This run uses the ASAP7 PDK with modified .lib files. The gates' delay, capacitance and power values were changed, so the results differ from those of the original ASAP7. The other PDK files (.lef, .gds, wire RC) are unchanged.

[config.mk]
export PLATFORM = asap7
export DESIGN_NAME = pskbd_ctrl
export DESIGN_NICKNAME = d
export VERILOG_FILES = /design/src/rtl/pskbd_pkg.sv /design/src/rtl/pskbd_fifo.sv /design/src/rtl/pskbd_ctrl.sv
export SDC_FILE = /design/constraint.sdc
export NUM_CORES = 1
export LEC_CHECK = 0
export BUFFER_PORTS_ARGS = -buffer_cell BUFx2_ASAP7_75t_R
export CAP_MARGIN = 20
export CORE_UTILIZATION = 45
export CORNER = WC
export DETAILED_ROUTE_END_ITERATION = 16
export PLACE_DENSITY = 0.67
export REMOVE_ABC_BUFFERS = 1
export SYNTH_ARGS = -nofsm -noshare
export SYNTH_HDL_FRONTEND = slang
export SYNTH_HIERARCHICAL = 1
export SYNTH_MINIMUM_KEEP_SIZE = 0
export SYNTH_SLANG_ARGS = --single-unit
export TNS_END_PERCENT = 100
export WC_NLDM_LIB_FILES = /design/modified/asap7sc7p5t_AO_RVT_SS_nldm_211120.lib /design/modified/asap7sc7p5t_INVBUF_RVT_SS_nldm_220122.lib /design/modified/asap7sc7p5t_OA_RVT_SS_nldm_211120.lib /design/modified/asap7sc7p5t_SIMPLE_RVT_SS_nldm_211120.lib /design/modified/asap7sc7p5t_SEQ_RVT_SS_nldm_220123.lib
[constraint.sdc]
# times in ps, capacitances in fF
create_clock -name cpu_clk -period 560 [get_ports cpu_clk]
set_input_delay 0 -clock cpu_clk [delete_from_list [all_inputs] [get_ports cpu_clk]]
set_output_delay 0 -clock cpu_clk [all_outputs]
set_load 5 [all_outputs]
[src/rtl/pskbd_pkg.sv]
// Shared constants, event type and FSM encodings for the PS/2 keyboard controller.
package pskbd_pkg;
    localparam logic [7:0] PS2_EXT   = 8'hE0;
    localparam logic [7:0] PS2_BRK   = 8'hF0;
    localparam logic [7:0] PS2_KOVF0 = 8'h00;
    localparam logic [7:0] PS2_KOVF1 = 8'hFF;

    localparam logic [1:0] REG_DATA   = 2'd0;
    localparam logic [1:0] REG_STATUS = 2'd1;
    localparam logic [1:0] REG_CTRL   = 2'd2;
    localparam logic [1:0] REG_OVFCNT = 2'd3;

    localparam int EVT_W = 10;

    localparam logic [1:0] ST_IDLE   = 2'd0;
    localparam logic [1:0] ST_EXT    = 2'd1;
    localparam logic [1:0] ST_BRK    = 2'd2;
    localparam logic [1:0] ST_EXTBRK = 2'd3;

    typedef struct packed {
        logic       brk;
        logic       ext;
        logic [7:0] code;
    } evt_t;

    function automatic logic is_kovf(input logic [7:0] c);
        return (c == PS2_KOVF0) || (c == PS2_KOVF1);
    endfunction
endpackage

[src/rtl/pskbd_fifo.sv]
// Event FIFO: push/pop/flush with full/empty/count; head is visible combinationally.
// Latency 1 cycle push-to-head; a push while full without a same-cycle pop is dropped and flagged.
module pskbd_fifo
    import pskbd_pkg::*;
#(
    parameter int DEPTH_LOG2 = 3
) (
    input  logic                  cpu_clk,
    input  logic                  rst_n,
    input  logic                  push_vld,
    input  evt_t                  push_dat,
    input  logic                  pop,
    input  logic                  flush,
    output evt_t                  head_dat,
    output logic                  empty,
    output logic                  full,
    output logic                  drop,
    output logic [DEPTH_LOG2:0]   count
);
    localparam int DEPTH = 1 << DEPTH_LOG2;

    evt_t                  mem_q [DEPTH];
    evt_t                  mem_d [DEPTH];
    logic [DEPTH_LOG2-1:0] wr_ptr_q, wr_ptr_d;
    logic [DEPTH_LOG2-1:0] rd_ptr_q, rd_ptr_d;
    logic [DEPTH_LOG2:0]   count_q, count_d;
    logic                  do_push, do_pop;

    assign empty    = (count_q == '0);
    assign full     = count_q[DEPTH_LOG2];
    assign count    = count_q;
    assign head_dat = mem_q[rd_ptr_q];

    always_comb begin
        // A pop on an empty FIFO is ignored; a full FIFO accepts a push only if it also pops.
        do_pop   = pop & ~empty & ~flush;
        do_push  = push_vld & (~full | do_pop) & ~flush;
        drop     = push_vld & full & ~do_pop & ~flush;
        mem_d    = mem_q;
        wr_ptr_d = wr_ptr_q;
        rd_ptr_d = rd_ptr_q;
        count_d  = count_q;
        if (do_push) begin
            mem_d[wr_ptr_q] = push_dat;
            wr_ptr_d        = wr_ptr_q + DEPTH_LOG2'(1);
        end
        if (do_pop) begin
            rd_ptr_d = rd_ptr_q + DEPTH_LOG2'(1);
        end
        case ({do_push, do_pop})
            2'b10:   count_d = count_q + (DEPTH_LOG2+1)'(1);
            2'b01:   count_d = count_q - (DEPTH_LOG2+1)'(1);
            default: count_d = count_q;
        endcase
        if (flush) begin
            wr_ptr_d = '0;
            rd_ptr_d = '0;
            count_d  = '0;
        end
    end

    always_ff @(posedge cpu_clk or negedge rst_n) begin
        if (!rst_n) begin
            for (int i = 0; i < DEPTH; i++) mem_q[i] <= '0;
            wr_ptr_q <= '0;
            rd_ptr_q <= '0;
            count_q  <= '0;
        end else begin
            mem_q    <= mem_d;
            wr_ptr_q <= wr_ptr_d;
            rd_ptr_q <= rd_ptr_d;
            count_q  <= count_d;
        end
    end
endmodule

[src/rtl/pskbd_ctrl.sv]
// PS/2 set-2 prefix decoder + event FIFO + DATA/STATUS/CTRL/OVFCNT registers, level irq.
// Latency: byte strobe at edge N -> event queued and irq high after edge N+1.
// Overflow: events pushed into a full FIFO are dropped and flagged; PSKBD_CTRL_OVFCNT_EN adds a drop counter.
module pskbd_ctrl
    import pskbd_pkg::*;
#(
    parameter int DEPTH_LOG2 = 3
) (
    input  logic        cpu_clk,
    input  logic        rst_n,
    input  logic        kbd_irq,
    input  logic [7:0]  kbd_code,
    input  logic [1:0]  cpu_addr,
    input  logic        cpu_rd,
    input  logic        cpu_wr,
    input  logic [15:0] cpu_wdata,
    output logic [15:0] cpu_rdata,
    output logic        irq
);
    logic                kbd_irq_q, byte_stb;
    logic [1:0]          state_q, state_d;
    logic                evt_vld_q, evt_vld_d;
    evt_t                evt_dat_q, evt_dat_d;
    logic                ovf_q, ovf_d, kovf_q, kovf_d, ie_q, ie_d;
    logic                kovf_set, flush, ctrl_wr, rd_status;
    evt_t                head_dat;
    logic                empty, full, drop;
    logic [DEPTH_LOG2:0] count;
    logic                wdata_unused;

    assign byte_stb     = kbd_irq & ~kbd_irq_q;
    assign ctrl_wr      = cpu_wr & (cpu_addr == REG_CTRL);
    assign flush        = ctrl_wr & cpu_wdata[1];
    assign rd_status    = cpu_rd & (cpu_addr == REG_STATUS);
    assign wdata_unused = ^cpu_wdata[15:2];
    assign irq          = ie_q & ~empty;

    always_comb begin
        state_d   = state_q;
        evt_vld_d = 1'b0;
        evt_dat_d = evt_dat_q;
        kovf_set  = 1'b0;
        if (byte_stb) begin
            if (is_kovf(kbd_code)) begin
                kovf_set = 1'b1;
                state_d  = ST_IDLE;
            end else begin
                case (state_q)
                    ST_IDLE: begin
                        if (kbd_code == PS2_EXT)      state_d = ST_EXT;
                        else if (kbd_code == PS2_BRK) state_d = ST_BRK;
                        else begin
                            evt_vld_d = 1'b1;
                            evt_dat_d = '{brk: 1'b0, ext: 1'b0, code: kbd_code};
                        end
                    end
                    ST_EXT: begin
                        if (kbd_code == PS2_BRK)      state_d = ST_EXTBRK;
                        else if (kbd_code == PS2_EXT) state_d = ST_EXT;
                        else begin
                            evt_vld_d = 1'b1;
                            evt_dat_d = '{brk: 1'b0, ext: 1'b1, code: kbd_code};
                            state_d   = ST_IDLE;
                        end
                    end
                    default: begin
                        // Break states: a further prefix aborts the sequence without an event.
                        state_d = ST_IDLE;
                        if (kbd_code != PS2_EXT && kbd_code != PS2_BRK) begin
                            evt_vld_d = 1'b1;
                            evt_dat_d = '{brk: 1'b1, ext: (state_q == ST_EXTBRK), code: kbd_code};
                        end
                    end
                endcase
            end
        end
        if (flush) begin
            state_d   = ST_IDLE;
            evt_vld_d = 1'b0;
        end
    end

    always_comb begin
        ovf_d  = (ovf_q & ~rd_status) | drop;
        kovf_d = (kovf_q & ~rd_status) | kovf_set;
        ie_d   = ctrl_wr ? cpu_wdata[0] : ie_q;
    end

    pskbd_fifo #(.DEPTH_LOG2(DEPTH_LOG2)) u_fifo (
        .cpu_clk  (cpu_clk),
        .rst_n    (rst_n),
        .push_vld (evt_vld_q),
        .push_dat (evt_dat_q),
        .pop      (cpu_rd & (cpu_addr == REG_DATA)),
        .flush    (flush),
        .head_dat (head_dat),
        .empty    (empty),
        .full     (full),
        .drop     (drop),
        .count    (count)
    );

`ifdef PSKBD_CTRL_OVFCNT_EN
    logic [7:0] ovfcnt_q, ovfcnt_d;

    // A drop on the same edge as the clearing read is still counted.
    always_comb begin
        ovfcnt_d = ovfcnt_q;
        if (cpu_rd && cpu_addr == REG_OVFCNT) ovfcnt_d = '0;
        if (drop && ovfcnt_d != 8'hFF)        ovfcnt_d = ovfcnt_d + 8'd1;
    end

    always_ff @(posedge cpu_clk or negedge rst_n) begin
        if (!rst_n) ovfcnt_q <= '0;
        else        ovfcnt_q <= ovfcnt_d;
    end
`endif

    always_comb begin
        cpu_rdata = '0;
        case (cpu_addr)
            REG_DATA:   if (!empty) cpu_rdata[EVT_W-1:0] = head_dat;
            REG_STATUS: begin
                cpu_rdata[15]           = empty;
                cpu_rdata[14]           = full;
                cpu_rdata[13]           = ovf_q;
                cpu_rdata[12]           = kovf_q;
                cpu_rdata[DEPTH_LOG2:0] = count;
            end
            REG_CTRL:   cpu_rdata[0] = ie_q;
`ifdef PSKBD_CTRL_OVFCNT_EN
            REG_OVFCNT: cpu_rdata[7:0] = ovfcnt_q;
`endif
            default:    cpu_rdata = '0;
        endcase
    end

    always_ff @(posedge cpu_clk or negedge rst_n) begin
        if (!rst_n) begin
            kbd_irq_q <= 1'b0;
            state_q   <= ST_IDLE;
            evt_vld_q <= 1'b0;
            evt_dat_q <= '0;
            ovf_q     <= 1'b0;
            kovf_q    <= 1'b0;
            ie_q      <= 1'b0;
        end else begin
            kbd_irq_q <= kbd_irq;
            state_q   <= state_d;
            evt_vld_q <= evt_vld_d;
            evt_dat_q <= evt_dat_d;
            ovf_q     <= ovf_d;
            kovf_q    <= kovf_d;
            ie_q      <= ie_d;
        end
    end
endmodule

[asap7_excerpts/config.mk]
# Some lines of asap7/config.mk
# A value set with ?= is a default, which the design's own settings replace.
export DONT_USE_CELLS          = *x1p*_ASAP7* *xp*_ASAP7*
export DONT_USE_CELLS          += SDF* ICG*
export MIN_ROUTING_LAYER       ?= M2
export MIN_CLK_ROUTING_LAYER   ?= M4
export MAX_ROUTING_LAYER       ?= M7
[asap7_excerpts/tech.lef]
# Some lines of asap7/lef/asap7_tech_1x_201209.lef
LAYER M1
  TYPE ROUTING ;
  DIRECTION VERTICAL ;
  PITCH 0.036 ;
  WIDTH 0.018 ;
END M1
LAYER M2
  TYPE ROUTING ;
  DIRECTION HORIZONTAL ;
  WIDTH 0.018 ;
  PITCH 0.045 0.036 ;
END M2
LAYER M3
  TYPE ROUTING ;
  DIRECTION VERTICAL ;
  PITCH 0.036 ;
  WIDTH 0.018 ;
END M3
LAYER M4
  TYPE ROUTING ;
  DIRECTION HORIZONTAL ;
  PITCH 0.048 ;
  WIDTH 0.024 ;
END M4
LAYER M5
  TYPE ROUTING ;
  DIRECTION VERTICAL ;
  PITCH 0.048 ;
  WIDTH 0.024 ;
END M5
LAYER M6
  TYPE ROUTING ;
  DIRECTION HORIZONTAL ;
  PITCH 0.064 ;
  WIDTH 0.032 ;
END M6
LAYER M7
  TYPE ROUTING ;
  DIRECTION VERTICAL ;
  PITCH 0.064 ;
  WIDTH 0.032 ;
  TYPE ROUTING ;
  DIRECTION VERTICAL ;
END M7
# Some lines of asap7/lef/asap7sc7p5t_28_R_1x_220121a.lef
SITE asap7sc7p5t
  CLASS CORE ;
  SIZE 0.054 BY 0.270 ;
END asap7sc7p5t
[asap7_excerpts/setRC.tcl]
# Some lines of asap7/setRC.tcl
# kohm/um and fF/um, for estimates until the routed wires are extracted.
set_layer_rc -layer M2 -resistance 4.62311E-02 -capacitance 1.84542E-01
set_layer_rc -layer M3 -resistance 3.63251E-02 -capacitance 1.53955E-01
set_layer_rc -layer M4 -resistance 2.03083E-02 -capacitance 1.89434E-01
set_layer_rc -layer M5 -resistance 1.93005E-02 -capacitance 1.71593E-01
set_layer_rc -layer M6 -resistance 1.18619E-02 -capacitance 1.76146E-01
set_layer_rc -layer M7 -resistance 1.25311E-02 -capacitance 1.47030E-01
set_wire_rc -signal -resistance 3.23151E-02 -capacitance 1.73323E-01
set_wire_rc -clock -resistance 5.13971E-02 -capacitance 1.44549E-01
[asap7_excerpts/modified/cells.lib]
/* Modified .lib (not the original ASAP7 values) */
/* An excerpt, not the whole library; the values are the modified ones that the flow read. Cells:
   for some kinds of gate, the type with the most total area after synthesis (run 1). It also covers
   part of the worst setup path after synthesis (run 1). Some of that path's arcs have their delay
   table, with only the index points near the path's slews and loads. Where several tables fit an
   arc's edges, the slowest sets its delay; tables that set no delay on this path are left out.
   Further tables are examples, with their first few index points only. Units and nominal
   conditions, the same in each file, are given once. Everything else is left out. */
/* /design/modified/asap7sc7p5t_AO_RVT_SS_nldm_211120.lib (modified) */
library (asap7sc7p5t_AO_RVT_SS_nldm_211120) {
  delay_model : table_lookup;
  capacitive_load_unit (1,ff);
  leakage_power_unit : "1pW";
  time_unit : "1ps";
  voltage_unit : "1V";
  nom_voltage : 0.63;
  lu_table_template (delay_template_7x7_x1) {
    variable_1 : input_net_transition;
    variable_2 : total_output_net_capacitance;
  }
  cell (AO21x1_ASAP7_75t_R) {
    area : 0.08748;
    leakage_power () {
      value : 941.386;
    }
    pin (Y) {
      direction : output;
      function : "(A1 * A2) + (B)";
    }
    pin (A1) {
      direction : input;
      capacitance : 0.493926;
    }
    pin (A2) {
      direction : input;
      capacitance : 0.507122;
    }
    pin (B) {
      direction : input;
      capacitance : 0.507975;
    }
  }
  cell (AOI21x1_ASAP7_75t_R) {
    area : 0.11664;
    pin (Y) {
      direction : output;
      function : "(!A1 * !B) + (!A2 * !B)";
      timing () {
        related_pin : "A2";
        timing_sense : negative_unate;
        timing_type : combinational;
        cell_rise (delay_template_7x7_x1) {
          index_1 ("20, 40");
          index_2 ("0.36, 0.72");
          values ( \
            "17.2452, 19.7632", \
            "20.9594, 23.9842" \
          );
        }
      }
    }
    pin (A1) {
      direction : input;
      capacitance : 0.988272;
    }
    pin (A2) {
      direction : input;
      capacitance : 0.849938;
    }
    pin (B) {
      direction : input;
      capacitance : 1.0237;
    }
  }
}
/* /design/modified/asap7sc7p5t_INVBUF_RVT_SS_nldm_220122.lib (modified) */
library (asap7sc7p5t_INVBUF_RVT_SS_nldm_211120) {
  lu_table_template (delay_template_7x7_x1) {
    variable_1 : input_net_transition;
    variable_2 : total_output_net_capacitance;
  }
  cell (BUFx2_ASAP7_75t_R) {
    area : 0.0729;
    leakage_power () {
      value : 2112.21;
    }
    pin (Y) {
      direction : output;
      function : "A";
    }
    pin (A) {
      direction : input;
      capacitance : 0.54702;
    }
  }
  cell (BUFx3_ASAP7_75t_R) {
    area : 0.08748;
    pin (Y) {
      direction : output;
      function : "A";
      timing () {
        related_pin : "A";
        timing_sense : positive_unate;
        timing_type : combinational;
        cell_rise (delay_template_7x7_x1) {
          index_1 ("20, 40");
          index_2 ("2.88, 5.76");
          values ( \
            "45.6981, 55.6064", \
            "55.6859, 65.5496" \
          );
        }
      }
    }
    pin (A) {
      direction : input;
      capacitance : 0.634724;
    }
  }
  cell (INVx1_ASAP7_75t_R) {
    area : 0.04374;
    leakage_power () {
      value : 551.583;
    }
    pin (Y) {
      direction : output;
      function : "!A";
      timing () {
        related_pin : "A";
        timing_sense : negative_unate;
        timing_type : combinational;
        cell_fall (delay_template_7x7_x1) {
          index_1 ("10, 20, 40, 80");
          index_2 ("0.72, 1.44");
          values ( \
            "11.4439, 15.3615", \
            "15.1863, 19.68", \
            "20.4777, 26.8282", \
            "27.616, 36.7706" \
          );
        }
      }
    }
    pin (A) {
      direction : input;
      capacitance : 0.503526;
    }
  }
}
/* /design/modified/asap7sc7p5t_OA_RVT_SS_nldm_211120.lib (modified) */
library (asap7sc7p5t_OA_RVT_SS_nldm_211120) {
  lu_table_template (delay_template_7x7_x1) {
    variable_1 : input_net_transition;
    variable_2 : total_output_net_capacitance;
  }
  power_lut_template (power_template_7x7_x1) {
    variable_1 : input_transition_time;
    variable_2 : total_output_net_capacitance;
  }
  cell (OA21x2_ASAP7_75t_R) {
    area : 0.10206;
    leakage_power () {
      value : 2171.24;
    }
    pin (Y) {
      direction : output;
      function : "(A1 * B) + (A2 * B)";
      timing () {
        related_pin : "A1";
        timing_sense : positive_unate;
        timing_type : combinational;
        cell_rise (delay_template_7x7_x1) {
          index_1 ("10, 20, 40");
          index_2 ("1.44, 2.88");
          values ( \
            "36.1704, 42.794", \
            "40.106, 46.698", \
            "47.5632, 54.1321" \
          );
        }
      }
      internal_power () {
        related_pin : "B";
        when : "(!A1 * A2)";
        rise_power (power_template_7x7_x1) {
          index_1 ("5, 10");
          index_2 ("1.44, 2.88");
          values ( \
            "0.162432, 0.169567", \
            "0.160159, 0.167043" \
          );
        }
      }
    }
    pin (A1) {
      direction : input;
      capacitance : 0.605346;
    }
    pin (A2) {
      direction : input;
      capacitance : 0.64065;
    }
    pin (B) {
      direction : input;
      capacitance : 0.627297;
    }
  }
}
/* /design/modified/asap7sc7p5t_SIMPLE_RVT_SS_nldm_211120.lib (modified) */
library (asap7sc7p5t_SIMPLE_RVT_SS_nldm_211120) {
  lu_table_template (delay_template_7x7_x1) {
    variable_1 : input_net_transition;
    variable_2 : total_output_net_capacitance;
  }
  power_lut_template (power_template_7x7_x1) {
    variable_1 : input_transition_time;
    variable_2 : total_output_net_capacitance;
  }
  cell (AND2x2_ASAP7_75t_R) {
    area : 0.08748;
    leakage_power () {
      value : 1332.49;
    }
    pin (Y) {
      direction : output;
      function : "(A * B)";
    }
    pin (A) {
      direction : input;
      capacitance : 0.425121;
    }
    pin (B) {
      direction : input;
      capacitance : 0.465869;
    }
  }
  cell (AND4x1_ASAP7_75t_R) {
    area : 0.10206;
    pin (Y) {
      direction : output;
      function : "(A * B * C * D)";
      timing () {
        related_pin : "A";
        timing_sense : positive_unate;
        timing_type : combinational;
        cell_rise (delay_template_7x7_x1) {
          index_1 ("40, 80, 160, 320");
          index_2 ("0.72, 1.44, 2.88");
          values ( \
            "60.9526, 69.0455, 82.752", \
            "73.2123, 81.5771, 95.615", \
            "91.0869, 99.6016, 113.832", \
            "117.674, 126.649, 141.353" \
          );
        }
      }
    }
    pin (A) {
      direction : input;
      capacitance : 0.525408;
    }
    pin (B) {
      direction : input;
      capacitance : 0.485394;
    }
    pin (C) {
      direction : input;
      capacitance : 0.481944;
    }
    pin (D) {
      direction : input;
      capacitance : 0.500157;
    }
  }
  cell (FAx1_ASAP7_75t_R) {
    area : 0.20412;
    leakage_power () {
      value : 1810.66;
    }
    pin (CON) {
      direction : output;
      function : "(!A * !B) + (!A * !CI) + (!B * !CI)";
      timing () {
        related_pin : "CI";
        timing_sense : negative_unate;
        timing_type : combinational;
        when : "(!A * B)";
        cell_rise (delay_template_7x7_x1) {
          index_1 ("10, 20");
          index_2 ("0.72, 1.44, 2.88");
          values ( \
            "29.8962, 39.6032, 58.5375", \
            "32.6532, 42.3673, 61.3967" \
          );
        }
      }
    }
    pin (SN) {
      direction : output;
      function : "(A * B * !CI) + (A * !B * CI) + (!A * B * CI) + (!A * !B * !CI)";
    }
    pin (A) {
      direction : input;
      capacitance : 1.46284;
    }
    pin (B) {
      direction : input;
      capacitance : 1.6006;
    }
    pin (CI) {
      direction : input;
      capacitance : 1.21461;
    }
  }
  cell (NAND2x1_ASAP7_75t_R) {
    area : 0.08748;
    leakage_power () {
      value : 958.706;
    }
    pin (Y) {
      direction : output;
      function : "(!A) + (!B)";
      timing () {
        related_pin : "A";
        timing_sense : negative_unate;
        timing_type : combinational;
        cell_rise (delay_template_7x7_x1) {
          index_1 ("5, 10, 20");
          index_2 ("0.72, 1.44");
          values ( \
            "17.0587, 22.4678", \
            "18.9325, 24.388", \
            "22.9641, 28.3865" \
          );
        }
      }
      internal_power () {
        related_pin : "B";
        rise_power (power_template_7x7_x1) {
          index_1 ("5, 10, 20");
          index_2 ("0.72, 1.44");
          values ( \
            "0.176511, 0.182032", \
            "0.169261, 0.176174", \
            "0.163632, 0.167361" \
          );
        }
      }
    }
    pin (A) {
      direction : input;
      capacitance : 0.786164;
    }
    pin (B) {
      direction : input;
      capacitance : 0.785777;
    }
  }
  cell (NOR2x1_ASAP7_75t_R) {
    area : 0.08748;
    leakage_power () {
      value : 879.144;
    }
    pin (Y) {
      direction : output;
      function : "(!A * !B)";
      timing () {
        related_pin : "A";
        timing_sense : negative_unate;
        timing_type : combinational;
        cell_rise (delay_template_7x7_x1) {
          index_1 ("5, 10");
          index_2 ("0.72, 1.44, 2.88");
          values ( \
            "23.2876, 31.0533, 46.4151", \
            "26.0133, 33.8365, 49.2615" \
          );
        }
      }
    }
    pin (A) {
      direction : input;
      capacitance : 0.921401;
    }
    pin (B) {
      direction : input;
      capacitance : 0.936541;
    }
  }
  cell (OR2x2_ASAP7_75t_R) {
    area : 0.08748;
    pin (Y) {
      direction : output;
      function : "(A) + (B)";
      timing () {
        related_pin : "B";
        timing_sense : positive_unate;
        timing_type : combinational;
        cell_rise (delay_template_7x7_x1) {
          index_1 ("20, 40, 80, 160");
          index_2 ("1.44, 2.88");
          values ( \
            "41.0894, 48.1898", \
            "50.3265, 57.4007", \
            "64.3314, 71.7076", \
            "83.9969, 91.7704" \
          );
        }
      }
    }
    pin (A) {
      direction : input;
      capacitance : 0.591292;
    }
    pin (B) {
      direction : input;
      capacitance : 0.608526;
    }
  }
  cell (OR3x1_ASAP7_75t_R) {
    area : 0.08748;
    leakage_power () {
      value : 1021.48;
    }
    pin (Y) {
      direction : output;
      function : "(A) + (B) + (C)";
    }
    pin (A) {
      direction : input;
      capacitance : 0.686474;
    }
    pin (B) {
      direction : input;
      capacitance : 0.638629;
    }
    pin (C) {
      direction : input;
      capacitance : 0.63928;
    }
  }
  cell (TIEHIx1_ASAP7_75t_R) {
    area : 0.04374;
    leakage_power () {
      value : 1.32037;
    }
    pin (H) {
      direction : output;
      function : "1";
    }
  }
  cell (XNOR2x2_ASAP7_75t_R) {
    area : 0.16038;
    leakage_power () {
      value : 3378.36;
    }
    pin (Y) {
      direction : output;
      function : "(A * B) + (!A * !B)";
      timing () {
        related_pin : "A";
        timing_sense : positive_unate;
        timing_type : combinational;
        when : "B";
        cell_rise (delay_template_7x7_x1) {
          index_1 ("5, 10");
          index_2 ("1.44, 2.88");
          values ( \
            "54.784, 64.8944", \
            "57.0576, 67.1716" \
          );
        }
      }
    }
    pin (A) {
      direction : input;
      capacitance : 1.04654;
    }
    pin (B) {
      direction : input;
      capacitance : 0.996198;
    }
  }
}
/* /design/modified/asap7sc7p5t_SEQ_RVT_SS_nldm_220123.lib (modified) */
library (asap7sc7p5t_SEQ_RVT_SS_nldm_220123) {
  lu_table_template (delay_template_7x7) {
    variable_1 : input_net_transition;
    variable_2 : total_output_net_capacitance;
  }
  power_lut_template (passive_power_template_7x1) {
    variable_1 : input_transition_time;
  }
  cell (DFFASRHQNx1_ASAP7_75t_R) {
    area : 0.37908;
    leakage_power () {
      value : 3643.99;
    }
    pin (QN) {
      direction : output;
      function : "IQN";
      timing () {
        related_pin : "CLK";
        timing_sense : non_unate;
        timing_type : rising_edge;
        cell_rise (delay_template_7x7) {
          index_1 ("5, 10, 20");
          index_2 ("1.44, 2.88, 5.76");
          values ( \
            "91.8961, 106.727, 131.273", \
            "93.9385, 108.765, 133.31", \
            "98.0372, 112.866, 137.411" \
          );
        }
      }
    }
    pin (CLK) {
      direction : input;
      capacitance : 0.48172;
      internal_power () {
        when : "(!D * !RESETN * !SETN * !QN)";
        rise_power (passive_power_template_7x1) {
          index_1 ("5, 10");
          values ( \
            "0.284439, 0.282333" \
          );
        }
      }
    }
    pin (D) {
      direction : input;
      capacitance : 0.58587;
    }
    pin (RESETN) {
      direction : input;
      capacitance : 0.781468;
    }
    pin (SETN) {
      direction : input;
      capacitance : 1.13932;
    }
    ff (IQN,IQNN) {
      clear : "!SETN";
      clocked_on : "CLK";
      next_state : "!D";
      preset : "!RESETN";
    }
  }
}
Results with the modified .lib:
; Cells and area after synthesis (run 1), for the excerpt's cell types
[synth_cell_usage]
columns = lib_cell, count, total_area_um2
row1 = DFFASRHQNx1, 107, 40.562
row2 = NAND2x1, 121, 10.585
row3 = OA21x2, 96, 9.798
row4 = INVx1, 67, 2.931
row5 = BUFx2, 28, 2.041
row6 = AO21x1, 21, 1.837
row7 = OR3x1, 15, 1.312
row8 = AND2x2, 12, 1.050
row9 = BUFx3, 12, 1.050
row10 = OR2x2, 11, 0.962
row11 = NOR2x1, 10, 0.875
row12 = AOI21x1, 6, 0.700
row13 = XNOR2x2, 4, 0.642
row14 = AND4x1, 5, 0.510
row15 = FAx1, 1, 0.204
row16 = TIEHIx1, 2, 0.087
row17 = types not in the excerpt (16), 94, 10.920
row18 = all cells, 612, 86.066

; Cell delays on the worst setup path before layout (run 1)
; No wires, ideal clock.
[synth_path_start]
kind = register to register
launch_clk_at_ps = 0.0
[synth_arcs]
columns = lib_cell, arc, edge_in_out, in_slew_ps, fanout, load_cap_fF, cell_delay_ps
row1 = DFFASRHQNx1, CLK to QN, rise to rise, 0.0, 6, 4.45, 118.1
row2 = AND4x1, A to Y, rise to rise, 91.5, 1, 0.63, 74.8
row3 = BUFx3, A to Y, rise to rise, 29.8, 8, 5.08, 58.2
row4 = OR2x2, B to Y, rise to rise, 45.1, 2, 1.62, 53.0
row5 = OR3x1, C to Y, rise to rise, 27.0, 1, 0.50, 35.2
row6 = INVx1, A to Y, rise to fall, 19.3, 1, 1.21, 18.0
row7 = FAx1, CI to CON, fall to rise, 19.3, 2, 1.28, 40.0
row8 = INVx1, A to Y, rise to fall, 73.7, 1, 0.63, 25.4
row9 = OR4x1, C to Y, fall to fall, 27.0, 2, 1.32, 86.7
row10 = AOI21x1, A2 to Y, fall to rise, 39.1, 1, 0.60, 22.8
row11 = OA21x2, A1 to Y, rise to rise, 28.7, 1, 0.59, 39.5
[synth_path_end]
arrival_time_ps = 571.6
t_required_ps = 521.2
path_slack_ps = -50.4

Results with the modified .lib:
==> results.json, run 1 <==
{
  "fp.dieW_um": 15.8,
  "rr_startpoint": "u_fifo/count[3]",
  "fin_crit_ps": 711,
  "maxCapViolCount": 0,
  "core-area_um2": 186,
  "synth_cells": 612,
  "route.vias.total": 6355,
  "finalHoldViolCount": 0,
  "power_density_nw_per_um2": 10800,
  "cp-start-kind": "flip-flop",
  "required_ps": 560,
  "r2r-end": "u_fifo/count[2]",
  "avgSynthCellArea_um2": 0.141,
  "status": "finished, violations left",
  "p_leak_nw": 1030,
  "fin_crit_sh_pct": 127,
  "reg2reg_depth": 9,
  "wl_per_cell_um": 2.02,
  "cts_max_level": 3,
  "switching_power_mw": 0.341,
  "worst_slack_ps": -151,
  "numCtsBuffers": 9,
  "netlist.area_leader.share_pct": 47.1,
  "vdd_ir_drop_max_v": 0.00351,
  "setup_tns_ps": -1381,
  "place_congestion": 0.539,
  "critPathCaptureType": "primary output",
  "fin_nets": 861,
  "violations": "negative setup slack",
  "yosysTopAreaCell": "DFFASRHQNx1",
  "synth_common_cells": "NAND2x1 (121), DFFASRHQNx1 (107), OA21x2 (96)",
  "min_path_cells": 5,
  "ys_warn_count": 33,
  "fmax_mhz": 1410,
  "dp_hpwl_mm": 1.17,
  "via_per_inst": 6.80,
  "clk_latency_ps": 159,
  "cts_sinks": 107,
  "path_clk_slew_ps": 74,
  "track_usage_pct": 9.24,
  "num_rows": 50,
  "yosys-top-cells-area": "DFFASRHQNx1 (47%), NAND2x1 (12%), OA21x2 (11%), OA211x2 (4.6%), INVx1 (3.4%)",
  "hold_end": "evt_dat_q[6]",
  "reg2reg_slack_ps": -2,
  "comb_power_share_pct": 50.2,
  "min-delay-path-class": "in2reg",
  "ys_seq_area_share_pct": 47.1,
  "rsz0062_at_grt": "yes",
  "critPathMaxFanout": 7,
  "cts_tree": "done",
  "slew_violations": 0,
  "grt_max_degree": 79,
  "setup_viol": 11,
  "synthDistinctLibCells": 32,
  "grt_pass1_vias": 5784,
  "drtPass1Iterations": 3,
  "yosys_most_used_dff": "DFFASRHQNx1",
  "netSwitchingFraction_pct": 29.5,
  "max-clock-path-buffers": 2,
  "dp_slack_ps": 20.7,
  "async_flop_share_pct": 100,
  "power.internal_mw": 0.814,
  "seq_power_share_pct": 37.6,
  "drt_iter0_drc": 108,
  "cts_root_buf": "BUFx4",
  "gr-total-overflow": 0,
  "max_slew_margin_pct": 25.7,
  "synth.most_common_cell": "NAND2x1",
  "clkPwrFrac_pct": 12.2,
  "tightest_slew_ps": 238,
  "io_buffers": 31,
  "drc_errors": 0,
  "wl_mm": 1.89,
  "syn_area_um2": 86.1,
  "antenna_left": 0,
  "grt_first_pass_wirelength_mm": 2.95,
  "finClkSkew_ps": 13.2,
  "synth_seq_cells": 107,
  "critPathArrivalTime_ps": 711,
  "syn_to_final_growth_pct": 24.7,
  "start_util_pct": 46.3,
  "hp-start": "kbd_code[6]",
  "pin_count": 48,
  "die_h_um": 15.8,
  "power_mw": 1.16,
  "n_antenna_cell": 0,
  "dieArea_um2": 251,
  "drive_above_1_share_pct": 39.8,
  "path_class": "reg2out"
}
[cell type report]
class,count,area [um2]
Fill cell,1015,78.6
Sequential cell,107,40.6
Multi-Input combinational cell,392,39.4
Timing Repair Buffer,143,14.3
Tie cell,109,4.77
Inverter,67,2.99
Tap cell,100,2.92
Clock buffer,11,1.79
Clock inverter,5,0.598
[registers in the layout, summed over array words and instances (netlist names)]
register / count
u_fifo/mem_q: 80
kovf_q: 1
state_q: 2
evt_dat_q: 10
u_fifo/count: 4
ie_q: 1
ovf_q: 1
evt_vld_q: 1
kbd_irq_q: 1
u_fifo/wr_ptr_q: 3
u_fifo/rd_ptr_q: 3
[how the worst max path moves through the flow]
stage	start	end	slack (ps)
finish	u_fifo/rd_ptr_q[1]	cpu_rdata[0]	-151
global route	u_fifo/rd_ptr_q[1]	cpu_rdata[0]	-173
CTS	u_fifo/rd_ptr_q[0]	cpu_rdata[0]	-146
detailed placement	u_fifo/rd_ptr_q[1]	cpu_rdata[0]	21
global placement	u_fifo/rd_ptr_q[1]	cpu_rdata[0]	24
floorplan	u_fifo/rd_ptr_q[1]	cpu_rdata[0]	-428
[kinds of logic after synthesis]
kind of cell,Yosys count,synth area share (%)
AO/OA/AOI/OAI,183,22.6
XOR/XNOR,5,0.949
adder cells (fa/ha/maj),1,0.237
buffers and inverters,110,7.64
flip-flops,107,47.1
other,3,0.152
AND/OR/NAND/NOR,203,21.3
[routing by layer]
metal	up-vias	track usage [%]	wire (um)	part of all wire, %
M2	3628	22.0	713	38
M1	2349	-	-	-
M7	-	0	0	0
M5	0	1.37	33	1.7
M3	340	19.5	990	52
M4	38	2.08	154	8.1
M6	0	0	0	0
[through the flow]
stage	utilization, %	hold WS, ps	area (um2)	instances
3_3_place_gp	51.7	36.5	96.1	841
4_1_cts	56.7	1.72	105	921
5_1_grt	57.7	5.39	107	934
6_report	57.7	15.0	107	934
2_1_floorplan	-	-31.1	87.1	675
3_5_place_dp	51.7	36.9	96.1	841
[layout by cell type (no fill, tap or decap), types with 12 or more instances in the layout]
cell         Yosys  layout
OA211x2         34      34
BUFx6f           2      33
INVx1           67      66
NAND2x1        121     115
OR3x1           15      15
DFFASRHQNx1    107     107
OAI21x1         13      13
AND3x1          12      12
OA21x2          96      96
AO21x1          21      21
BUFx2           28      93
TIEHIx1          2     107
[critical path, stage by stage, from the launching register on]
cell and delay [ps]:
DFFASRHQNx1 135, BUFx3 70, INVx5 25, OA211x2 66, OR3x1 62, OA21x2 36
AND3x1 34, AO21x1 35, AO21x1 38, BUFx6f 49
[power groups by stage]
stage               clock network [mW]  registers, mW  logic, mW
floorplan                            0          0.453      0.386
global placement                     0          0.439      0.480
detailed placement                   0          0.439      0.483
CTS                              0.142          0.433      0.556
global route                     0.147          0.439      0.602
finish                           0.141          0.434      0.580
[what timing repair did]
action | 4_1_cts | 5_1_grt
cloned | 4 | 3
endpoints found under the hold margin | 97 | 4
setup buffers | 11 | 7
setup endpoints to repair | 10 | 21
pin swaps | 3 | 10
hold buffers | 49 | 4
No activity file was read; power rests on OpenSTA's default activity.
==> run 2: changes to the inputs <==
Settings changed: ABC_AREA set to 1, RECOVER_POWER set to 100.
Results with the modified .lib:
==> run 2 against run 1 <==
  * The flow finishes with violations (max-slew violations, negative setup slack)
  * Combinational power decreased by 19%
  * Largest power group unchanged
  * Critical path type unchanged
  * Largest cell class is now multi-input combinational cells
  * Highest routed layer unchanged
  * Count of clock-buffer cells in the layout decreased by 1
  * Worst hold slack improved by 4.6 ps
  * Die area increased by 3.7%
  * Cell area increased by 2.8%
  * Register-to-register slack got worse by 19 ps
==> results.json, run 2 <==
{
  "p_leak_nw": 1010,
  "cp-start-kind": "flip-flop",
  "cts_root_buf": "BUFx4",
  "synth_compound_area_share_pct": 22.5,
  "fin_util_pct": 55.7,
  "setup_tns_ps": -1394,
  "fp.dieW_um": 16.1,
  "synth_common_cells": "NAND2x1 (167), INVx1 (117), DFFASRHQNx1 (107)",
  "ys_seq_area_share_pct": 45.2,
  "dp_hpwl_mm": 1.24,
  "avgSynthCellArea_um2": 0.133,
  "start_util_pct": 45.3,
  "cts_tree": "done",
  "critPathMaxStageDelay_ps": 128,
  "wl_m2_um": 697,
  "synth_seq_cells": 107,
  "hp-start": "cpu_addr[1]",
  "synthDistinctLibCells": 34,
  "wl_per_cell_um": 1.89,
  "critPathArrivalTime_ps": 646,
  "slew_violations": 109,
  "drive_above_1_share_pct": 30.7,
  "violations": "max-slew violations, negative setup slack",
  "hold_end": "ie_q",
  "route.vias.total": 6413,
  "syn_area_um2": 89.7,
  "num_rows": 52,
  "gr-total-overflow": 0,
  "worst_hold_slack_ps": 19.5,
  "layout_common_cells": "NAND2x1 (161), DFFASRHQNx1 (107), TIEHIx1 (107), INVx1 (106), BUFx2 (104)",
  "path_class": "reg2out",
  "cp_cell_sequence": "INVx2 > NAND2x2 > BUFx6f > OAI22x1 > INVx1 > AO21x1 > NAND2x1 > NAND2x1 > INVx2 > BUFx6f",
  "power_density_nw_per_um2": 9420,
  "tightest_slew_ps": 632,
  "final_area_um2": 110,
  "rsz0062_at_grt": "yes",
  "via_per_inst": 6.35,
  "numCtsBuffers": 9,
  "final_common_cell": "NAND2x1",
  "wl_mm": 1.90,
  "min_path_cells": 7,
  "vdd_ir_drop_max_v": 0.00277,
  "synth-simple-area-share_pct": 22.0,
  "postPlaceCellArea_um2": 101,
  "syn_to_final_growth_pct": 22.9,
  "synthAdderAreaFrac_pct": 0.227,
  "m3_length_mm": 1.02,
  "drtPass1Iterations": 3,
  "cts_sinks": 107,
  "yosys-top-cells-area": "DFFASRHQNx1 (45%), NAND2x1 (16%), OA21x2 (9.0%), INVx1 (5.7%), AO21x1 (5.1%)",
  "synth_cells": 675,
  "synth.most_common_cell": "NAND2x1",
  "pin_count": 48,
  "power_mw": 1.04,
  "r2r-end": "u_fifo/mem_q[10]",
  "grt_max_degree": 58,
  "die_h_um": 16.1,
  "netlist.area_leader.share_pct": 45.2,
  "worst_slack_ps": -85.7,
  "fmax_mhz": 1550,
  "largest_reg_flops": 80,
  "crit_slowest_cell": "DFFASRHQNx1",
  "maxCapViolCount": 0,
  "fin_nets": 933,
  "finalHoldViolCount": 0,
  "max_slew_margin_pct": -97.4,
  "fin_crit_sh_pct": 115,
  "fin_crit_ps": 646,
  "n_antenna_cell": 0,
  "clk_latency_ps": 159,
  "io_buffers": 31,
  "path_clk_slew_ps": 74,
  "grt_first_pass_wirelength_mm": 2.89,
  "place_congestion": 0.561,
  "dr_wl_m4_um": 160,
  "crit_buf_inv": 5,
  "synth_comb_area_leader": "compound AO/OA/AOI/OAI gates",
  "yosys_most_used_dff": "DFFASRHQNx1",
  "grt_pass1_vias": 5908,
  "reg2reg_slack_ps": -22,
  "ys_warn_count": 33,
  "max-clock-path-buffers": 2,
  "reg2reg_depth": 9,
  "yosysTopAreaCell": "DFFASRHQNx1",
  "antenna_left": 0,
  "setup_viol": 72,
  "async_flop_share_pct": 100,
  "critPathCaptureType": "primary output",
  "dieArea_um2": 260,
  "rr_startpoint": "u_fifo/count[3]",
  "drt_iter0_drc": 106,
  "synth_xor_area_share_pct": 0.357,
  "core-area_um2": 198,
  "status": "finished, violations left",
  "track_usage_pct": 8.59,
  "cts_max_level": 3,
  "required_ps": 560,
  "critical-path-top-delay-family": "buffers and inverters",
  "min-delay-path-class": "in2reg",
  "critPathMaxFanout": 8,
  "drc_errors": 0,
  "finClkSkew_ps": 12.7,
  "max_flop_register": "u_fifo/mem_q"
}
==> run 2: cell families (layout without fill, tap and decap cells) <==
logic type	after synthesis	count (layout)
and+or+nand+nor	214	214
AOI/OAI and AO/OA	190	190
buffers and inverters	158	283
DFF	107	107
other	3	109
xor gates and xnor gates	2	2
adders and majority gates	1	1
==> run 2: per-stage QoR <==
stage               worst slack (ps)  instances
global route                    -112       1010
global placement               -17.0        922
CTS                            -85.1       1001
finish                         -85.7       1010
floorplan                       -215        746
detailed placement             -26.4        922
==> run 2: final cells by class <==
| cell class | instances | area (um2) |
|---|---|---|
| Clock buffer | 10 | 1.36 |
| Multi-Input combinational cell | 407 | 40.9 |
| Fill cell | 1057 | 87.6 |
| Timing Repair Buffer | 144 | 12.9 |
| Inverter | 123 | 5.72 |
| Sequential cell | 107 | 40.6 |
| Tie cell | 109 | 4.77 |
| Tap cell | 104 | 3.03 |
| Clock inverter | 6 | 1.02 |
==> run 2: metal layers <==
layer | track usage (%) | part of all wire, % | up-vias
M3 | 18.9 | 53 | 329
M7 | 0 | 0 | -
M2 | 18.9 | 37 | 3590
M6 | 0 | 0 | 0
M1 | - | - | 2462
M4 | 2.36 | 8.4 | 32
M5 | 1.40 | 1.5 | 0
==> run 2: worst max-delay path by stage <==
| stage | start | to | slack, ps | depth (start not counted) |
|---|---|---|---|---|
| after floorplan | u_fifo/rd_ptr_q[0] | cpu_rdata[1] | -215 | 7 |
| after global placement | cpu_addr[0] | u_fifo/count[2] | -17 | 18 |
| after detailed placement | cpu_addr[0] | u_fifo/count[2] | -26 | 18 |
| after CTS | u_fifo/rd_ptr_q[0] | cpu_rdata[1] | -85 | 6 |
| after global routing | u_fifo/rd_ptr_q[1] | cpu_rdata[7] | -112 | 10 |
| final | u_fifo/rd_ptr_q[1] | cpu_rdata[7] | -86 | 10 |
==> run 2: timing repair <==
item,4_1_cts,5_1_grt
endpoints found under the hold margin,75,0
pin swaps,8,9
hold buffers,57,0
setup buffers,6,3
gates cloned,0,6
endpoints found under the setup margin,10,84
==> run 2: where the power goes <==
part           internal (mW)  leakage [nW]  switching (mW)
logic                  0.254           721           0.217
registers              0.385           255          0.0566
clock network         0.0594          36.2          0.0665
==> run 2: worst register-to-register path, stage delays in order (launching register included) <==
cell	delay (ps)
DFFASRHQNx1	125
BUFx2	61
BUFx2	59
INVx2	28
AOI21x1	37
NAND2x1	57
INVx4	34
NAND2x2	40
BUFx6f	65
OA21x2	43
==> run 3: changes to the inputs <==
--- a/config.mk
+++ b/config.mk
@@ -15,4 +15,5 @@
 export RECOVER_POWER = 100
 export REMOVE_ABC_BUFFERS = 1
+export SLEW_MARGIN = 0
 export SYNTH_ARGS = -nofsm -noshare
 export SYNTH_HDL_FRONTEND = slang
==> constraint.sdc (replaced) <==
# times in ps, capacitances in fF
create_clock -name cpu_clk -period 560 [get_ports cpu_clk]
set_input_delay 112 -clock cpu_clk [delete_from_list [all_inputs] [get_ports cpu_clk]]
set_output_delay 112 -clock cpu_clk [all_outputs]
set_load 5 [all_outputs]
Results with the modified .lib:
==> run 3 against run 2 <==
  * The flow still finishes with violations (max-slew violations, negative setup slack)
  * Register-to-register slack got worse by 3 ps
  * Sequential share of layout area up 0.89 points
  * Cell count fell by 3.4%
  * Critical endpoint is now cpu_rdata[8]
==> results.json, run 3 (same netlist as run 2, synthesis figures left out) <==
{
  "status": "finished, violations left",
  "violations": "max-slew violations, negative setup slack",
  "worstSetupEndpoint": "cpu_rdata[8]",
  "finClkSkew_ps": 11.5,
  "gr-total-overflow": 0,
  "route.vias.total": 6250,
  "grt_pass1_vias": 5805,
  "power_mw": 1.02,
  "place_congestion": 0.591,
  "die_h_um": 16.1,
  "m3_length_um": 953,
  "cp-start-kind": "flip-flop",
  "track_usage_pct": 8.46,
  "hp-start": "cpu_wdata[0]",
  "drtPass1Iterations": 4,
  "via_per_inst": 6.40,
  "max_flop_register": "u_fifo/mem_q",
  "setup_viol": 74,
  "pin_count": 48,
  "drive_above_1_share_pct": 28.0,
  "critPathCaptureType": "primary output",
  "path_class": "reg2out",
  "grt_first_pass_wirelength_mm": 2.87,
  "maxCapViolCount": 0,
  "required_ps": 448,
  "multiInputGateArea_um2": 40.9,
  "min-delay-path-class": "in2reg",
  "path_clk_slew_ps": 71,
  "fillCellCount": 1033,
  "postPlaceCellArea_um2": 103,
  "seq_area_um2": 40.6,
  "power_density_nw_per_um2": 9470,
  "setup_tns_ps": -2718,
  "fin_nets": 900,
  "cts_sinks": 107,
  "reg2reg_slack_ps": -25,
  "wl_per_cell_um": 1.88,
  "critPathMaxFanout": 4,
  "finalHoldViolCount": 0,
  "slew_violations": 73,
  "routed.top_layer": "M5",
  "instances_no_fill": 976,
  "worst_slack_ps": -204,
  "start_util_pct": 45.3,
  "drc_errors": 0,
  "tightest_slew_ps": 797,
  "post-place-cells": 940,
  "rr_startpoint": "u_fifo/count[3]",
  "fin_crit_ps": 764,
  "wl_m2_um": 703,
  "drt_iter0_drc": 97,
  "dr_wl_m4_um": 139,
  "numCtsBuffers": 9,
  "io_buffers": 31,
  "reg2reg_depth": 9,
  "rsz0062_at_grt": "yes",
  "final_area_um2": 108,
  "critPathArrivalTime_ps": 652,
  "cts_root_buf": "BUFx4",
  "antenna_left": 0,
  "max-clock-path-buffers": 2,
  "largest_reg_flops": 80,
  "fmax_mhz": 1310,
  "n_antenna_cell": 0,
  "dieArea_um2": 260,
  "syn_to_final_growth_pct": 20.1,
  "cts_tree": "done",
  "fin_crit_sh_pct": 136,
  "p_leak_nw": 983,
  "startpoint": "u_fifo/rd_ptr_q[0]",
  "grt_max_degree": 73,
  "core-area_um2": 198,
  "layout_common_cells": "NAND2x1 (160), DFFASRHQNx1 (107), TIEHIx1 (107), INVx1 (105), OA21x2 (79)",
  "fp.dieW_um": 16.1,
  "num_rows": 52,
  "cts_max_level": 3,
  "vdd_ir_drop_max_v": 0.00299,
  "final_common_cell": "NAND2x1",
  "max_slew_margin_pct": -149,
  "r2r-end": "u_fifo/mem_q[5]",
  "wl_mm": 1.83,
  "clk_latency_ps": 158,
  "dp_hpwl_mm": 1.31
}
## run 3: cell count changes in the layout (fill, tap and decap cells not counted), sizes merged
cell,before,now
BUF,154,120
CKINVDC,2,1
INV,127,128
## run 3: critical path: stages, from the launching register on
cell and delay, ps:
DFFASRHQNx1 127, BUFx3 65, NAND2x2 38, BUFx4f 67
OAI22x1 26, INVx1 19, AO21x1 32, NAND2x1 18
NAND2x1 21, INVx1 16, BUFx2 62
## run 3: worst min path at each step
stage | endpoint | cells after the start
floorplan | evt_dat_q[0] | 0
finish | ie_q | 3
CTS | ie_q | 3
detailed placement | u_fifo/mem_q[45] | 1
global placement | u_fifo/mem_q[43] | 1
global route | ie_q | 3
## run 3: layout make-up
type,instances,share of cell area (%)
multi-input cells,407,37.9
flip-flops and latches,107,37.7
repair buffers,111,10.3
well taps,104,2.82
clock buffers,9,0.853
tie cells,109,4.43
inverters,123,5.33
clock inverters,6,0.650
## run 3: through the flow
step | setup WS (ps) | utilization [%] | hold WS, ps
after floorplan | -327 | - | 80.9
after global placement | -129 | 51.9 | 90.6
after detailed placement | -138 | 51.9 | 91.6
after CTS | -209 | 54.0 | 20.1
after global routing | -233 | 54.4 | 14.1
final | -204 | 54.4 | 25.4
## run 3: power breakdown
group / leakage [nW] / internal [mW] / switching (mW)
clock: 22.3 / 0.0374 / 0.0621
sequential: 255 / 0.385 / 0.0568
combinational: 706 / 0.262 / 0.216
total: 983 / 0.684 / 0.335
## run 3: timing repair
item,CTS,global route
hold buffers,12,0
hold endpoints to repair,76,0
pin swaps,13,7
gates cloned,0,5
setup endpoints to repair,15,97
gates resized for setup,50,31
setup buffers,5,2
## run 3: metal layers
layer,global-route usage (%),vias up
M1,-,2395
M2,19.3,3527
M3,17.8,291
M4,2.31,37
M5,1.71,0
M6,0,0
M7,0,-
